Note: the PDK is modified. The flow below ran on IHP SG13G2 with a modified .lib file, in which the cells' delays, pin capacitances and power were randomly rescaled. The results are therefore not those of the original IHP SG13G2. The other PDK files (.lef, .gds, wire RC) are unchanged.

## src/rtl/dmem_lsu_pkg.sv

```systemverilog
// Shared types for the load/store unit: access sizes, FSM states, word-offset mask.
// Combinational definitions only; no latency or backpressure of its own.
package dmem_lsu_pkg;

  typedef enum logic [1:0] {
    SZ_BYTE = 2'b00,
    SZ_HALF = 2'b01,
    SZ_WORD = 2'b10,
    SZ_ILL  = 2'b11
  } size_e;

  typedef enum logic [2:0] {
    ST_IDLE   = 3'd0,
    ST_LOAD   = 3'd1,
    ST_RMW_RD = 3'd2,
    ST_WRITE  = 3'd3,
    ST_RESP   = 3'd4
  } state_e;

  localparam logic [31:0] WORD_OFS_MASK = 32'h0000_0003;

endpackage

```

## src/rtl/dmem_lsu_lane.sv

```systemverilog
// Byte-lane steering: extracts/extends a load lane and merges store data into a read word.
// Purely combinational, zero latency, no flow control.
module dmem_lsu_lane
  import dmem_lsu_pkg::*;
(
  input  logic [1:0]  i_ofs,
  input  size_e       i_size,
  input  logic        i_unsigned,
  input  logic [31:0] i_rd,
  input  logic [31:0] i_wdata,
  output logic [31:0] o_load,
  output logic [31:0] o_merge
);

  logic [7:0]  w_byte;
  logic [15:0] w_half;

  always_comb begin
    w_byte = 8'h00;
    case (i_ofs)
      2'd0: w_byte = i_rd[7:0];
      2'd1: w_byte = i_rd[15:8];
      2'd2: w_byte = i_rd[23:16];
      2'd3: w_byte = i_rd[31:24];
      default: w_byte = 8'h00;
    endcase
    w_half = i_ofs[1] ? i_rd[31:16] : i_rd[15:0];

    o_load = i_rd;
    case (i_size)
      SZ_BYTE: o_load = {{24{~i_unsigned & w_byte[7]}}, w_byte};
      SZ_HALF: o_load = {{16{~i_unsigned & w_half[15]}}, w_half};
      default: o_load = i_rd;
    endcase

    o_merge = i_rd;
    case (i_size)
      SZ_BYTE: begin
        case (i_ofs)
          2'd0: o_merge[7:0]   = i_wdata[7:0];
          2'd1: o_merge[15:8]  = i_wdata[7:0];
          2'd2: o_merge[23:16] = i_wdata[7:0];
          2'd3: o_merge[31:24] = i_wdata[7:0];
          default: o_merge = i_rd;
        endcase
      end
      SZ_HALF: begin
        if (i_ofs[1]) o_merge[31:16] = i_wdata[15:0];
        else          o_merge[15:0]  = i_wdata[15:0];
      end
      SZ_WORD: o_merge = i_wdata;
      default: o_merge = i_rd;
    endcase
  end

endmodule

```

## src/rtl/dmem_lsu.sv

```systemverilog
// Byte/half/word load-store unit over a word-wide dmem; sub-word stores use read-modify-write.
// Response 1 cycle after accept on error, 2 for load/word store, 3 for sub-word store; ready only in IDLE.
// Optional DMEM_LSU_RANGE_CHECK_EN rejects addresses beyond MEM_WORDS.
module dmem_lsu
  import dmem_lsu_pkg::*;
#(
  parameter int MEM_WORDS = 64
) (
  input  logic        i_clk,
  input  logic        i_reset,
  input  logic        i_req_valid,
  output logic        o_req_ready,
  input  logic        i_req_we,
  input  logic [1:0]  i_req_size,
  input  logic        i_req_unsigned,
  input  logic [31:0] i_req_addr,
  input  logic [31:0] i_req_wdata,
  output logic        o_resp_valid,
  output logic        o_resp_err,
  output logic [31:0] o_resp_rdata,
  output logic        o_mem_we,
  output logic [31:0] o_mem_a,
  output logic [31:0] o_mem_wd,
  input  logic [31:0] i_mem_rd
);

  state_e      r_state;
  state_e      w_next;
  logic        r_we;
  size_e       r_size;
  logic        r_unsigned;
  logic [31:0] r_addr;
  logic [31:0] r_wdata;
  logic [31:0] r_merge;
  logic        r_resp_err;
  logic [31:0] r_resp_rdata;

  logic        w_accept;
  logic        w_range_err;
  logic        w_req_err;
  logic [31:0] w_lane_load;
  logic [31:0] w_lane_merge;

`ifdef DMEM_LSU_RANGE_CHECK_EN
  assign w_range_err = (i_req_addr[31:2] >= 30'(MEM_WORDS));
`else
  assign w_range_err = 1'b0;
`endif

  assign w_req_err = (i_req_size == SZ_ILL)
                   | ((i_req_size == SZ_HALF) & i_req_addr[0])
                   | ((i_req_size == SZ_WORD) & (|i_req_addr[1:0]))
                   | w_range_err;

  assign w_accept = i_req_valid & (r_state == ST_IDLE) & ~i_reset;

  dmem_lsu_lane u_lane (
    .i_ofs      (r_addr[1:0]),
    .i_size     (r_size),
    .i_unsigned (r_unsigned),
    .i_rd       (i_mem_rd),
    .i_wdata    (r_wdata),
    .o_load     (w_lane_load),
    .o_merge    (w_lane_merge)
  );

  always_ff @(posedge i_clk) begin
    if (i_reset) r_state <= ST_IDLE;
    else         r_state <= w_next;
  end

  always_comb begin
    w_next       = r_state;
    o_req_ready  = 1'b0;
    o_resp_valid = 1'b0;
    o_mem_we     = 1'b0;
    o_mem_a      = 32'h0;
    o_mem_wd     = 32'h0;
    case (r_state)
      ST_IDLE: begin
        o_req_ready = ~i_reset;
        if (w_accept) begin
          if (w_req_err)              w_next = ST_RESP;
          else if (!i_req_we)         w_next = ST_LOAD;
          else if (i_req_size == SZ_WORD) w_next = ST_WRITE;
          else                        w_next = ST_RMW_RD;
        end
      end
      ST_LOAD: begin
        o_mem_a = r_addr & ~WORD_OFS_MASK;
        w_next  = ST_RESP;
      end
      ST_RMW_RD: begin
        o_mem_a = r_addr & ~WORD_OFS_MASK;
        w_next  = ST_WRITE;
      end
      ST_WRITE: begin
        // Gated so a reset landing on the write cycle cannot commit a partial store.
        o_mem_we = ~i_reset;
        o_mem_a  = r_addr & ~WORD_OFS_MASK;
        o_mem_wd = (r_size == SZ_WORD) ? r_wdata : r_merge;
        w_next   = ST_RESP;
      end
      ST_RESP: begin
        o_resp_valid = 1'b1;
        w_next       = ST_IDLE;
      end
      default: w_next = ST_IDLE;
    endcase
  end

  always_ff @(posedge i_clk) begin
    if (i_reset) begin
      r_we         <= 1'b0;
      r_size       <= SZ_BYTE;
      r_unsigned   <= 1'b0;
      r_addr       <= 32'h0;
      r_wdata      <= 32'h0;
      r_merge      <= 32'h0;
      r_resp_err   <= 1'b0;
      r_resp_rdata <= 32'h0;
    end else begin
      case (r_state)
        ST_IDLE: begin
          if (w_accept) begin
            r_we       <= i_req_we;
            r_size     <= size_e'(i_req_size);
            r_unsigned <= i_req_unsigned;
            r_addr     <= i_req_addr;
            r_wdata    <= i_req_wdata;
            r_resp_err <= w_req_err;
            if (w_req_err) r_resp_rdata <= 32'h0;
          end
        end
        ST_LOAD:   r_resp_rdata <= w_lane_load;
        ST_RMW_RD: r_merge      <= w_lane_merge;
        ST_WRITE:  r_resp_rdata <= 32'h0;
        default: ;
      endcase
    end
  end

  assign o_resp_err   = r_resp_err;
  assign o_resp_rdata = r_resp_rdata;

  logic w_unused;
  assign w_unused = r_we;

endmodule

```

## config.mk

```make
export PLATFORM = ihp-sg13g2
export DESIGN_NAME = dmem_lsu
export DESIGN_NICKNAME = d
export VERILOG_FILES = /design/src/rtl/dmem_lsu_pkg.sv /design/src/rtl/dmem_lsu_lane.sv /design/src/rtl/dmem_lsu.sv
export SDC_FILE = /design/constraint.sdc
export NUM_CORES = 1
export LEC_CHECK = 0
export BUFFER_PORTS_ARGS = -buffer_cell sg13g2_buf_2
export CELL_PAD_IN_SITES_DETAIL_PLACEMENT = 1
export CELL_PAD_IN_SITES_GLOBAL_PLACEMENT = 1
export CORE_ASPECT_RATIO = 1.4
export CORE_MARGIN = 20
export CORE_UTILIZATION = 47
export CTS_CLUSTER_DIAMETER = 30
export DETAILED_ROUTE_END_ITERATION = 7
export GPL_TIMING_DRIVEN = 0
export LIB_FILES = /design/modified/sg13g2_stdcell_typ_1p20V_25C.lib
export PLACE_DENSITY = 0.86
export SYNTH_ARGS = -nofsm -noshare
export SYNTH_HDL_FRONTEND = slang
export SYNTH_SLANG_ARGS = --single-unit
```

## constraint.sdc

```tcl
create_clock -name i_clk -period 3 [get_ports i_clk]
set_input_delay 0 -clock i_clk [delete_from_list [all_inputs] [get_ports i_clk]]
set_output_delay 0 -clock i_clk [all_outputs]
set_load 0.005 [all_outputs]
```

## ihp-sg13g2_excerpts/config.mk

```make
# Excerpt of ihp-sg13g2/config.mk
# A value set with ?= is a default, which the design's own settings replace.
export DONT_USE_CELLS += \
sg13g2_lgcp_1 \
sg13g2_sighold \
sg13g2_slgcp_1 \
sg13g2_dfrbp_2
export MIN_ROUTING_LAYER    ?= Metal2
export MAX_ROUTING_LAYER    ?= Metal5
```

## ihp-sg13g2_excerpts/tech.lef

```lef
# Excerpt of ihp-sg13g2/lef/sg13g2_tech.lef
LAYER Metal1
  TYPE ROUTING ;
  DIRECTION HORIZONTAL ;
  PITCH 0.42 ;
  WIDTH 0.16 ;
END Metal1
LAYER Metal2
  TYPE ROUTING ;
  DIRECTION VERTICAL ;
  PITCH 0.48 ;
  WIDTH 0.20 ;
END Metal2
LAYER Metal3
  TYPE ROUTING ;
  DIRECTION HORIZONTAL ;
  PITCH 0.42 ;
  WIDTH 0.20 ;
END Metal3
LAYER Metal4
  TYPE ROUTING ;
  DIRECTION VERTICAL ;
  PITCH 0.48 ;
  WIDTH 0.20 ;
END Metal4
LAYER Metal5
  TYPE ROUTING ;
  DIRECTION HORIZONTAL ;
  PITCH 0.42 ;
  WIDTH 0.20 ;
END Metal5
# Excerpt of ihp-sg13g2/lef/sg13g2_stdcell.lef
SITE CoreSite
  CLASS CORE ;
  SIZE 0.48 BY 3.78 ;
END CoreSite
```

## ihp-sg13g2_excerpts/setRC.tcl

```tcl
# Excerpt of ihp-sg13g2/setRC.tcl
# kohm/um and pF/um, for estimates until the routed wires are extracted.
set_layer_rc -layer Metal2 -resistance 2.53519E-03 -capacitance 1.69121E-04
set_layer_rc -layer Metal3 -resistance 1.54329E-03 -capacitance 1.82832E-04
set_layer_rc -layer Metal4 -resistance 6.31424E-04 -capacitance 1.66454E-04
set_layer_rc -layer Metal5 -resistance 6.84051E-04 -capacitance 8.57431E-05
set_wire_rc -signal -resistance 2.07259E-03 -capacitance 1.73072E-04
set_wire_rc -clock -resistance 2.48603E-03 -capacitance 1.44812E-04
```

## ihp-sg13g2_excerpts/modified/cells.lib

```liberty
/* Modified .lib (not the original IHP SG13G2 values) */
/* An excerpt, not the whole library; the values are the modified ones that the flow read. Cells:
   for some kinds of gate, the type with the most total area after synthesis. Some cells of the
   worst setup path after layout are included. Delay tables are given for some arcs of that path,
   cut to the rows and columns near its slews and loads. The other tables are samples, cut to their
   first index points. Other cells, attributes and tables are omitted. */
/* /design/modified/sg13g2_stdcell_typ_1p20V_25C.lib (modified) */
library (sg13g2_stdcell_typ_1p20V_25C) {
  delay_model : table_lookup;
  capacitive_load_unit (1,pf);
  leakage_power_unit : "1pW";
  time_unit : "1ns";
  voltage_unit : "1V";
  nom_voltage : 1.2;
  power_lut_template (POWER_7x7ds1) {
    variable_1 : input_transition_time;
    variable_2 : total_output_net_capacitance;
  }
  lu_table_template (TIMING_DELAY_7x7ds1) {
    variable_1 : input_net_transition;
    variable_2 : total_output_net_capacitance;
  }
  power_lut_template (passive_POWER_7x1ds1) {
    variable_1 : input_transition_time;
  }
  cell (sg13g2_a21oi_1) {
    area : 9.072;
    pin (Y) {
      direction : "output";
      function : "!((A1*A2)+B1)";
      timing () {
        related_pin : "A1";
        timing_sense : negative_unate;
        timing_type : combinational;
        cell_rise (TIMING_DELAY_7x7ds1) {
          index_1 ("0.0966, 0.174, 0.3294");
          index_2 ("0.001, 0.0234, 0.039");
          values ( \
            "0.0632036, 0.183711, 0.262409", \
            "0.0754608, 0.207453, 0.287152", \
            "0.0906897, 0.249324, 0.334251" \
          );
        }
      }
    }
    pin (A1) {
      direction : "input";
      capacitance : 0.00340573;
    }
    pin (A2) {
      direction : "input";
      capacitance : 0.00344592;
    }
    pin (B1) {
      direction : "input";
      capacitance : 0.00325247;
    }
  }
  cell (sg13g2_a221oi_1) {
    area : 14.5152;
    cell_leakage_power : 86.8208;
    pin (Y) {
      direction : "output";
      function : "!((A1*A2)+(B1*B2)+C1)";
    }
    pin (A1) {
      direction : "input";
      capacitance : 0.0033522;
    }
    pin (A2) {
      direction : "input";
      capacitance : 0.00339279;
    }
    pin (B1) {
      direction : "input";
      capacitance : 0.00330472;
    }
    pin (B2) {
      direction : "input";
      capacitance : 0.00341327;
    }
    pin (C1) {
      direction : "input";
      capacitance : 0.00322717;
    }
  }
  cell (sg13g2_and2_1) {
    area : 9.072;
    cell_leakage_power : 75.6855;
    pin (X) {
      direction : "output";
      function : "(A*B)";
      timing () {
        related_pin : "A";
        timing_sense : positive_unate;
        timing_type : combinational;
        cell_rise (TIMING_DELAY_7x7ds1) {
          index_1 ("0.0186, 0.0966");
          index_2 ("0.001, 0.0234, 0.039");
          values ( \
            "0.0457453, 0.0932066, 0.123362", \
            "0.0679562, 0.116089, 0.146192" \
          );
        }
      }
    }
    pin (A) {
      direction : "input";
      capacitance : 0.00325448;
    }
    pin (B) {
      direction : "input";
      capacitance : 0.00324623;
    }
  }
  cell (sg13g2_buf_1) {
    area : 7.2576;
    pin (X) {
      direction : "output";
      function : "A";
      timing () {
        related_pin : "A";
        timing_sense : positive_unate;
        timing_type : combinational;
        cell_rise (TIMING_DELAY_7x7ds1) {
          index_1 ("0.0186, 0.0966");
          index_2 ("0.039, 0.0648, 0.108");
          values ( \
            "0.198614, 0.288524, 0.438711", \
            "0.241094, 0.330862, 0.48128" \
          );
        }
      }
    }
    pin (A) {
      direction : "input";
      capacitance : 0.00328192;
    }
  }
  cell (sg13g2_buf_8) {
    area : 23.5872;
    cell_leakage_power : 380.98;
    pin (X) {
      direction : "output";
      function : "A";
      timing () {
        related_pin : "A";
        timing_sense : positive_unate;
        timing_type : combinational;
        cell_rise (TIMING_DELAY_7x7ds1) {
          index_1 ("0.0966, 0.174");
          index_2 ("0.001, 0.1872");
          values ( \
            "0.117098, 0.209619", \
            "0.147845, 0.24282" \
          );
        }
      }
    }
    pin (A) {
      direction : "input";
      capacitance : 0.0124204;
    }
  }
  cell (sg13g2_dfrbpq_1) {
    area : 48.9888;
    cell_leakage_power : 260.363;
    pin (Q) {
      direction : "output";
      function : "IQ";
      timing () {
        related_pin : "CLK";
        timing_sense : non_unate;
        timing_type : rising_edge;
        cell_rise (TIMING_DELAY_7x7ds1) {
          index_1 ("0.0186, 0.0966");
          index_2 ("0.0234, 0.039");
          values ( \
            "0.190538, 0.22779", \
            "0.223344, 0.260695" \
          );
        }
      }
    }
    pin (CLK) {
      direction : "input";
      capacitance : 0.00335131;
      internal_power () {
        rise_power (passive_POWER_7x1ds1) {
          index_1 ("0.0186, 0.0966");
          values ( \
            "0.00894791, 0.00863501" \
          );
        }
      }
    }
    pin (D) {
      direction : "input";
      capacitance : 0.00171774;
    }
    pin (RESET_B) {
      direction : "input";
      capacitance : 0.00615486;
    }
    ff (IQ,IQN) {
      clear : "RESET_B'";
      clocked_on : "CLK";
      next_state : "D";
    }
  }
  cell (sg13g2_inv_1) {
    area : 5.4432;
    cell_leakage_power : 54.8128;
    pin (Y) {
      direction : "output";
      function : "!(A)";
      timing () {
        related_pin : "A";
        timing_sense : negative_unate;
        timing_type : combinational;
        cell_rise (TIMING_DELAY_7x7ds1) {
          index_1 ("0.0186, 0.0966");
          index_2 ("0.001, 0.0234, 0.039");
          values ( \
            "0.0183026, 0.0755582, 0.114042", \
            "0.0354517, 0.113367, 0.153384" \
          );
        }
      }
    }
    pin (A) {
      direction : "input";
      capacitance : 0.00364166;
    }
  }
  cell (sg13g2_mux2_1) {
    area : 18.144;
    cell_leakage_power : 169.974;
    pin (X) {
      direction : "output";
      function : "(!S*A0)+(S*A1)";
      timing () {
        related_pin : "A0";
        timing_sense : positive_unate;
        timing_type : combinational;
        cell_rise (TIMING_DELAY_7x7ds1) {
          index_1 ("0.0186, 0.0966, 0.174");
          index_2 ("0.001, 0.0234, 0.039");
          values ( \
            "0.0521009, 0.0986729, 0.127947", \
            "0.0755211, 0.122313, 0.15165", \
            "0.0914583, 0.138839, 0.16827" \
          );
        }
      }
    }
    pin (A0) {
      direction : "input";
      capacitance : 0.00286397;
    }
    pin (A1) {
      direction : "input";
      capacitance : 0.00297115;
    }
    pin (S) {
      direction : "input";
      capacitance : 0.00520182;
    }
  }
  cell (sg13g2_nand2_1) {
    area : 7.2576;
    cell_leakage_power : 51.1847;
    pin (Y) {
      direction : "output";
      function : "!(A*B)";
      timing () {
        related_pin : "B";
        timing_sense : negative_unate;
        timing_type : combinational;
        cell_fall (TIMING_DELAY_7x7ds1) {
          index_1 ("0.174, 0.3294, 0.6408");
          index_2 ("0.001, 0.0234");
          values ( \
            "0.0865463, 0.22974", \
            "0.10803, 0.289676", \
            "0.136568, 0.382935" \
          );
        }
      }
      internal_power () {
        related_pin : "B";
        rise_power (POWER_7x7ds1) {
          index_1 ("0.0186, 0.0966");
          index_2 ("0.001, 0.0234, 0.039");
          values ( \
            "0.00153452, 0.00165058, 0.00163117", \
            "0.00141451, 0.0015435, 0.00154758" \
          );
        }
      }
    }
    pin (A) {
      direction : "input";
      capacitance : 0.00360741;
    }
    pin (B) {
      direction : "input";
      capacitance : 0.00372265;
    }
  }
  cell (sg13g2_nor2b_1) {
    area : 9.072;
    cell_leakage_power : 93.7858;
    pin (Y) {
      direction : "output";
      function : "!(A+!B_N)";
      timing () {
        related_pin : "B_N";
        timing_sense : positive_unate;
        timing_type : combinational;
        cell_rise (TIMING_DELAY_7x7ds1) {
          index_1 ("0.0966, 0.174, 0.3294, 0.6408");
          index_2 ("0.001, 0.0234");
          values ( \
            "0.111755, 0.251204", \
            "0.134608, 0.27425", \
            "0.16712, 0.307605", \
            "0.211659, 0.355451" \
          );
        }
      }
    }
    pin (A) {
      direction : "input";
      capacitance : 0.00298195;
    }
    pin (B_N) {
      direction : "input";
      capacitance : 0.00231125;
    }
  }
  cell (sg13g2_o21ai_1) {
    area : 9.072;
    cell_leakage_power : 82.316;
    pin (Y) {
      direction : "output";
      function : "!((A1+A2)*B1)";
      timing () {
        related_pin : "A1";
        timing_sense : negative_unate;
        timing_type : combinational;
        cell_rise (TIMING_DELAY_7x7ds1) {
          index_1 ("0.0186, 0.0966");
          index_2 ("0.001, 0.0234, 0.039");
          values ( \
            "0.0541416, 0.181138, 0.268097", \
            "0.0772321, 0.207386, 0.294574" \
          );
        }
      }
      internal_power () {
        related_pin : "B1";
        rise_power (POWER_7x7ds1) {
          index_1 ("0.0186, 0.0966");
          index_2 ("0.001, 0.0234, 0.039");
          values ( \
            "0.00086307, 0.0011248, 0.00112091", \
            "0.00078491, 0.00100451, 0.00102437" \
          );
        }
      }
    }
    pin (A1) {
      direction : "input";
      capacitance : 0.00384357;
    }
    pin (A2) {
      direction : "input";
      capacitance : 0.00380828;
    }
    pin (B1) {
      direction : "input";
      capacitance : 0.00365898;
    }
  }
  cell (sg13g2_or2_1) {
    area : 9.072;
    cell_leakage_power : 87.3202;
    pin (X) {
      direction : "output";
      function : "(A+B)";
      timing () {
        related_pin : "A";
        timing_sense : positive_unate;
        timing_type : combinational;
        cell_rise (TIMING_DELAY_7x7ds1) {
          index_1 ("0.0186, 0.0966, 0.174");
          index_2 ("0.001, 0.0234");
          values ( \
            "0.0383294, 0.0831919", \
            "0.0636007, 0.108819", \
            "0.079898, 0.125708" \
          );
        }
      }
    }
    pin (A) {
      direction : "input";
      capacitance : 0.00333281;
    }
    pin (B) {
      direction : "input";
      capacitance : 0.00310111;
    }
  }
  cell (sg13g2_tiehi) {
    area : 7.2576;
    cell_leakage_power : 30.1944;
    pin (L_HI) {
      direction : "output";
      function : "1";
    }
  }
}
```

The following results are with the modified .lib, not the original.
# == Word level (Yosys, flattened, before mapping) ==
# Index checks and enable logic that the tools add are counted.
# classes
eq_ne,14
mux,24
bitwise,10
n_reduce_logical,9
# op_table
op,count
32-bit case mux with 3 select lines,2
32-bit two-way mux,5
32-bit case mux with 2 select lines,1
16-bit two-way mux,3
8-bit two-way mux,4
8-bit case mux with 4 select lines,1
"2-bit equality test, second input constant",5
3-bit case mux with 3 select lines,1
1-bit bitwise AND,6
"2-bit by 1-bit equality test with 1-bit output, second input constant",3
"3-bit by 2-bit equality test with 1-bit output, second input constant",2
3-bit two-way mux,2
2-bit logical NOT,2
1-bit two-way mux,4
"2-bit inequality test, second input constant",2
2-bit OR reduction,2
"3-bit by 1-bit equality test with 1-bit output, second input constant",1
"3-bit equality test, second input constant",1
3-bit logical NOT,1
3-bit AND reduction,1
3-bit nonzero test,1
3-bit OR reduction,1
2-bit two-way mux,1
1-bit NOT,2
2 further kinds,3
# totals
ff_bits,135
in_bits,103
out_inout_bits,100
elab_cells,65

# == Depth between registers and ports, before layout ==
# logic_depth
ltp_word,7
mapped_depth,7

# == By module ==
# A second synthesis with hierarchy kept.
# unflattened
hier_cells,935
area_unflattened_um2,14468.2
# modules_own_cells
mod,instances,cells_each,area_per_inst_um2,seq_area_each_um2
dmem_lsu,1,679,11759.1,6613.5
dmem_lsu_lane,1,256,2709.1,0.0

# == Worst setup path after synthesis ==
# OpenSTA, ideal clock, no wires.
# synth_path
path_type,reg2reg
startpoint,register r_state[1]
endpoint,register r_merge[5]
setup_time_ns,0.114
t_arrival_ns,1.000
slack_ns,1.885
stages_incl_launch_ff,8
period_less_slack_ns,1.115
cell_sequence,dfrbpq_1 nor2b_2 buf_8 nand2_2 buf_8 buf_8 nor4_2 nor4_2
# synth_via
elab_chain_len,1
# synth_rtl
element,line,rtl
start: declaration,dmem_lsu.sv:27,state_e r_state;
start signal: assignment,dmem_lsu.sv:69,else r_state <= w_next;
3-bit by 2-bit equality test with 1-bit output,dmem_lsu.sv:123,case (r_state)
end signal: assignment,dmem_lsu.sv:136,ST_RMW_RD: r_merge <= w_lane_merge;
end: declaration,dmem_lsu.sv:34,logic [31:0] r_merge;
# No other way between the ends.
# A chain may end at the register's enable or synchronous reset.

# == Worst setup path in the final report ==
# layout_path
startpoint,register r_size[1]
endpoint,output o_mem_wd[30]
# layout_via
elab_chain_len,3
# layout_rtl
element,line,rtl
start: declaration,dmem_lsu.sv:30,size_e r_size;
start signal: assignment,dmem_lsu.sv:127,r_size <= size_e'(i_req_size);
2-bit equality test,dmem_lsu.sv:101,o_mem_wd = (r_size == SZ_WORD) ? r_wdata : r_merge;
32-bit two-way mux,dmem_lsu.sv:101,
32-bit two-way mux,dmem_lsu.sv:79,case (r_state)
end: declaration,dmem_lsu.sv:23,"output logic [31:0] o_mem_wd,"
# No other way between the ends.

# == The excerpt's cells in the synthesized netlist ==
# synth_cells_by_type
lib_cell,count,area_um2
dfrbpq_1,135,6613.5
nand2_1,161,1168.5
o21ai_1,79,716.7
buf_8,30,707.6
a221oi_1,47,682.2
a21oi_1,62,562.5
and2_1,45,408.2
mux2_1,18,326.6
inv_1,41,223.2
nor2b_1,21,190.5
buf_1,22,159.7
or2_1,4,36.3
tiehi,1,7.3
types not in the excerpt (23),285,3034.9
all cells,951,14837.6

# == Worst setup path after layout, arc by arc ==
# With extracted wires. A load is pins plus wire; the timer also models wire resistance, so a delay can differ from the table's value at that load.
# layout_launch
path_type,reg2out
launch_clock_arrival_ns,0.5530
# layout_arcs
lib_cell,pins,edges,input_wire_delay_ns,input_transition_ns,output_load_pF,arc_delay_ns,out_arrival_ns
dfrbpq_1,CLK to Q,rise to rise,0.0000,0.0330,0.0389,0.2328,0.7859
buf_8,A to X,rise to rise,0.0012,0.1400,0.0151,0.1414,0.9285
buf_1,A to X,rise to rise,0.0001,0.0336,0.0506,0.2467,1.1754
nor2b_1,B_N to Y,rise to rise,0.0005,0.2631,0.0096,0.2069,1.3828
buf_4,A to X,rise to rise,0.0001,0.1032,0.0383,0.1822,1.5651
buf_1,A to X,rise to rise,0.0011,0.0691,0.0480,0.2567,1.8229
buf_4,A to X,rise to rise,0.0005,0.2501,0.0232,0.2289,2.0523
buf_1,A to X,rise to rise,0.0002,0.0609,0.0700,0.3284,2.3809
nand2_1,B to Y,rise to fall,0.0024,0.3604,0.0092,0.1793,2.5626
a21oi_1,A1 to Y,fall to rise,0.0002,0.1206,0.0112,0.1232,2.6860
buf_2,A to X,rise to rise,0.0002,0.1171,0.0088,0.1400,2.8262
# layout_path_end
t_arrival_ns,2.8264
t_required_ns,3.0000
slack_ns,0.1736

The following results are with the modified .lib, not the original.
==> flow_metrics.tcl <==
set metrics [dict create \
    status "finished, violations left" \
    violations "max-fanout violations" \
    vdd_drop_max_mv 10.82 \
    grt_first_pass_wirelength_mm 84.61 \
    die_h_um 250.2 \
    hold_path_depth 4 \
    rsz0062_at_grt "false" \
    numCtsBuffers 49 \
    grt_util_all_layers 0.1625 \
    fillers 1966 \
    hold_start "i_req_wdata[16]" \
    reg2regPathDepth 10 \
    ys_ff_latch 135 \
    antenna_found_initial 0 \
    place.gp.congestion 0.5624 \
    clk_pin_slew_ps 30 \
    start_util 0.4854 \
    hold_path_end "r_wdata[16]$_SDFFE_PP0P_" \
    num-nets-final 1650 \
    finalCriticalPeriod_ps 2826 \
    required_ps 3000 \
    via_per_inst 6.364 \
    p_per_area_nw_per_um2 241.1 \
    ant_nets 0 \
    path_max_fanout 8 \
    syn_area_um2 14840 \
    drt_iter0_markers 812 \
    synth_cells 951 \
    grt_pass1_vias 10300 \
    drv_cap 0 \
    htreeDepth 5 \
    max-slew-margin-rel 0.7749 \
    critPathLaunchType "flop" \
    reg2reg_to "o_resp_rdata[1]$_SDFFE_PP0P_" \
    hpwl_mm 36.61 \
    post-synth-top-area-cell "dfrbpq_1" \
    p_total_mw 5.292 \
    wl_per_cell_um 37.49 \
    worstMarginPinSlew_ps 564.4 \
    clock_latency_ps 590 \
    synth_warnings 1 \
    drive_above_1_share 0.2191 \
    crit_type "reg2out" \
    drv_fanout 1 \
    clock_sinks 135 \
    end_kind "output pin" \
    post-place-cells 1358 \
    synth_top_area_share 0.4457 \
    dieWidth_um 190.2 \
    tns_ps 0 \
    fmax_mhz 353.8 \
    num_io_pins 203 \
    grt_max_degree 17 \
    setup_viol 0 \
    hold_viol 0 \
    fin_skew_ps 33.15 \
    r2r-start "r_addr[1]$_SDFFE_PP0P_" \
    ys_top_cells_by_area "dfrbpq_1 (45%), nand2_1 (7.9%), o21ai_1 (4.8%)" \
    arrival_ps 2830 \
    root_buffer "buf_8" \
    rows 54 \
    cts_resized 0 \
    dieArea_um2 47590 \
    portBuffers 199 \
    area_growth_pct 47.92 \
    core_um2 30570 \
    synth_ff_type "dfrbpq_1" \
    firstDrtPassIters 5 \
    antenna_cells 0 \
    nWellTaps 0 \
    synthDistinctLibCells 36 \
    power.leakage_nw 297.5 \
    drv_slew 0 \
    global_route.overflow_total 0 \
    regToRegSetupSlack_ps 380 \
    drcViolationCount 0 \
    routed_wl_mm 58.19 \
    hp-class "in2reg" \
    synth.yosys.seq_area_share 0.4457 \
    instances_no_fill 1552 \
    avgSynthCellArea_um2 15.60 \
    num_vias 9877 \
    clockBufferDepth 3 \
    fin_crit_sh 0.9421 \
    tritoncts "built" \
]
synth_stat cells, types with 22 or more instances:
library cell,count
nand3_1,69
a221oi_1,47
nand2_1,161
buf_8,30
o21ai_1,79
inv_1,41
buf_1,22
and2_1,45
nand2b_1,69
a21oi_1,62
buf_4,23
dfrbpq_1,135
flip-flops by register name, summed over array words and instances (netlist names):
name	count
o_resp_rdata	32
r_addr	32
r_merge	32
r_wdata	32
r_state	3
r_size	2
o_resp_err	1
r_unsigned	1
layout make-up:
cell class | count | area [µm²] | share of cell area
clock inverters | 7 | 38.10 | 0.001736
tie cells | 137 | 994.3 | 0.04530
plain buffers | 94 | 1410 | 0.06423
multi-input cells | 679 | 6577 | 0.2997
inverters | 41 | 223.2 | 0.01017
repair buffers | 410 | 4589 | 0.2091
clock buffers | 49 | 1504 | 0.06853
flip-flops and latches | 135 | 6613 | 0.3013
routing by layer:
metal,wire (µm),global-route usage
Metal5,116,0
Metal3,21690,0.2054
Metal4,6860,0.04926
Metal2,29520,0.4290
worst max-delay path, cell delays in order (launching register included):
cell,delay [ps]
dfrbpq_1,230
buf_8,140
buf_1,250
nor2b_1,210
buf_4,180
buf_1,260
buf_4,230
buf_1,330
nand2_1,180
a21oi_1,120
buf_2,140
logic make-up (layout without fill, tap and decap cells):
group                  after synthesis  count (layout)  share of synthesized area
AOI/OAI and AO/OA                  224             224                     0.1614
other                                2             137                  0.0009783
buffers and inverters              135             601                     0.1101
and+or+nand+nor                    437             437                     0.2599
muxes                               18              18                    0.02201
DFF                                135             135                     0.4457
layout by cell type (no fill, tap or decap), drive strengths merged, types with 45 or more instances in the layout:
cell type / count
a221oi: 47
dlygate4sd3: 138
and2: 45
nand2b: 71
inv: 48
nand2: 164
dfrbpq: 135
buf: 415
tiehi: 135
a21oi: 64
o21ai: 79
nand3: 69
how the worst max path moves through the flow:
| stage | start | slack (ps) | depth (start not counted) | endpoint |
|---|---|---|---|---|
| 6_report | r_size[1]$_SDFFE_PP0P_ | 170 | 10 | o_mem_wd[30] |
| 2_1_floorplan | r_state[1]$_SDFFE_PP0P_ | 1890 | 7 | r_merge[5]$_SDFFE_PP0P_ |
| 4_1_cts | r_size[1]$_SDFFE_PP0P_ | 360 | 10 | o_mem_wd[26] |
| 3_3_place_gp | r_state[1]$_SDFFE_PP0P_ | 1650 | 6 | o_mem_wd[29] |
| 3_5_place_dp | r_state[0]$_SDFFE_PP0P_ | 930 | 9 | r_addr[3]$_SDFFE_PP0P_ |
| 5_1_grt | r_size[1]$_SDFFE_PP0P_ | 50 | 10 | o_mem_wd[26] |
stage by stage:
stage	worst slack (ps)	hold WS, ps	util	cell area [µm²]
after CTS	360.9	50.28	0.7180	21950
final	173.6	85.90	0.7180	21950
after global placement	1648	173.8	0.5765	17620
after global routing	50.39	31.03	0.7180	21950
after floorplan	1885	91.05	-	15820
after detailed placement	931.3	177.9	0.5938	18150
timing repair:
item / 4_1_cts / 5_1_grt
hold buffers: 138 / 0
setup buffers: 0 / 0
hold endpoints to repair: 135 / 0
power breakdown:
group	total [mW]	switching [mW]	internal (mW)
logic	0.808	0.480	0.328
registers	2.20	0.0925	2.11
clock network	2.29	0.901	1.39
Power figures use the tool's default switching activity.
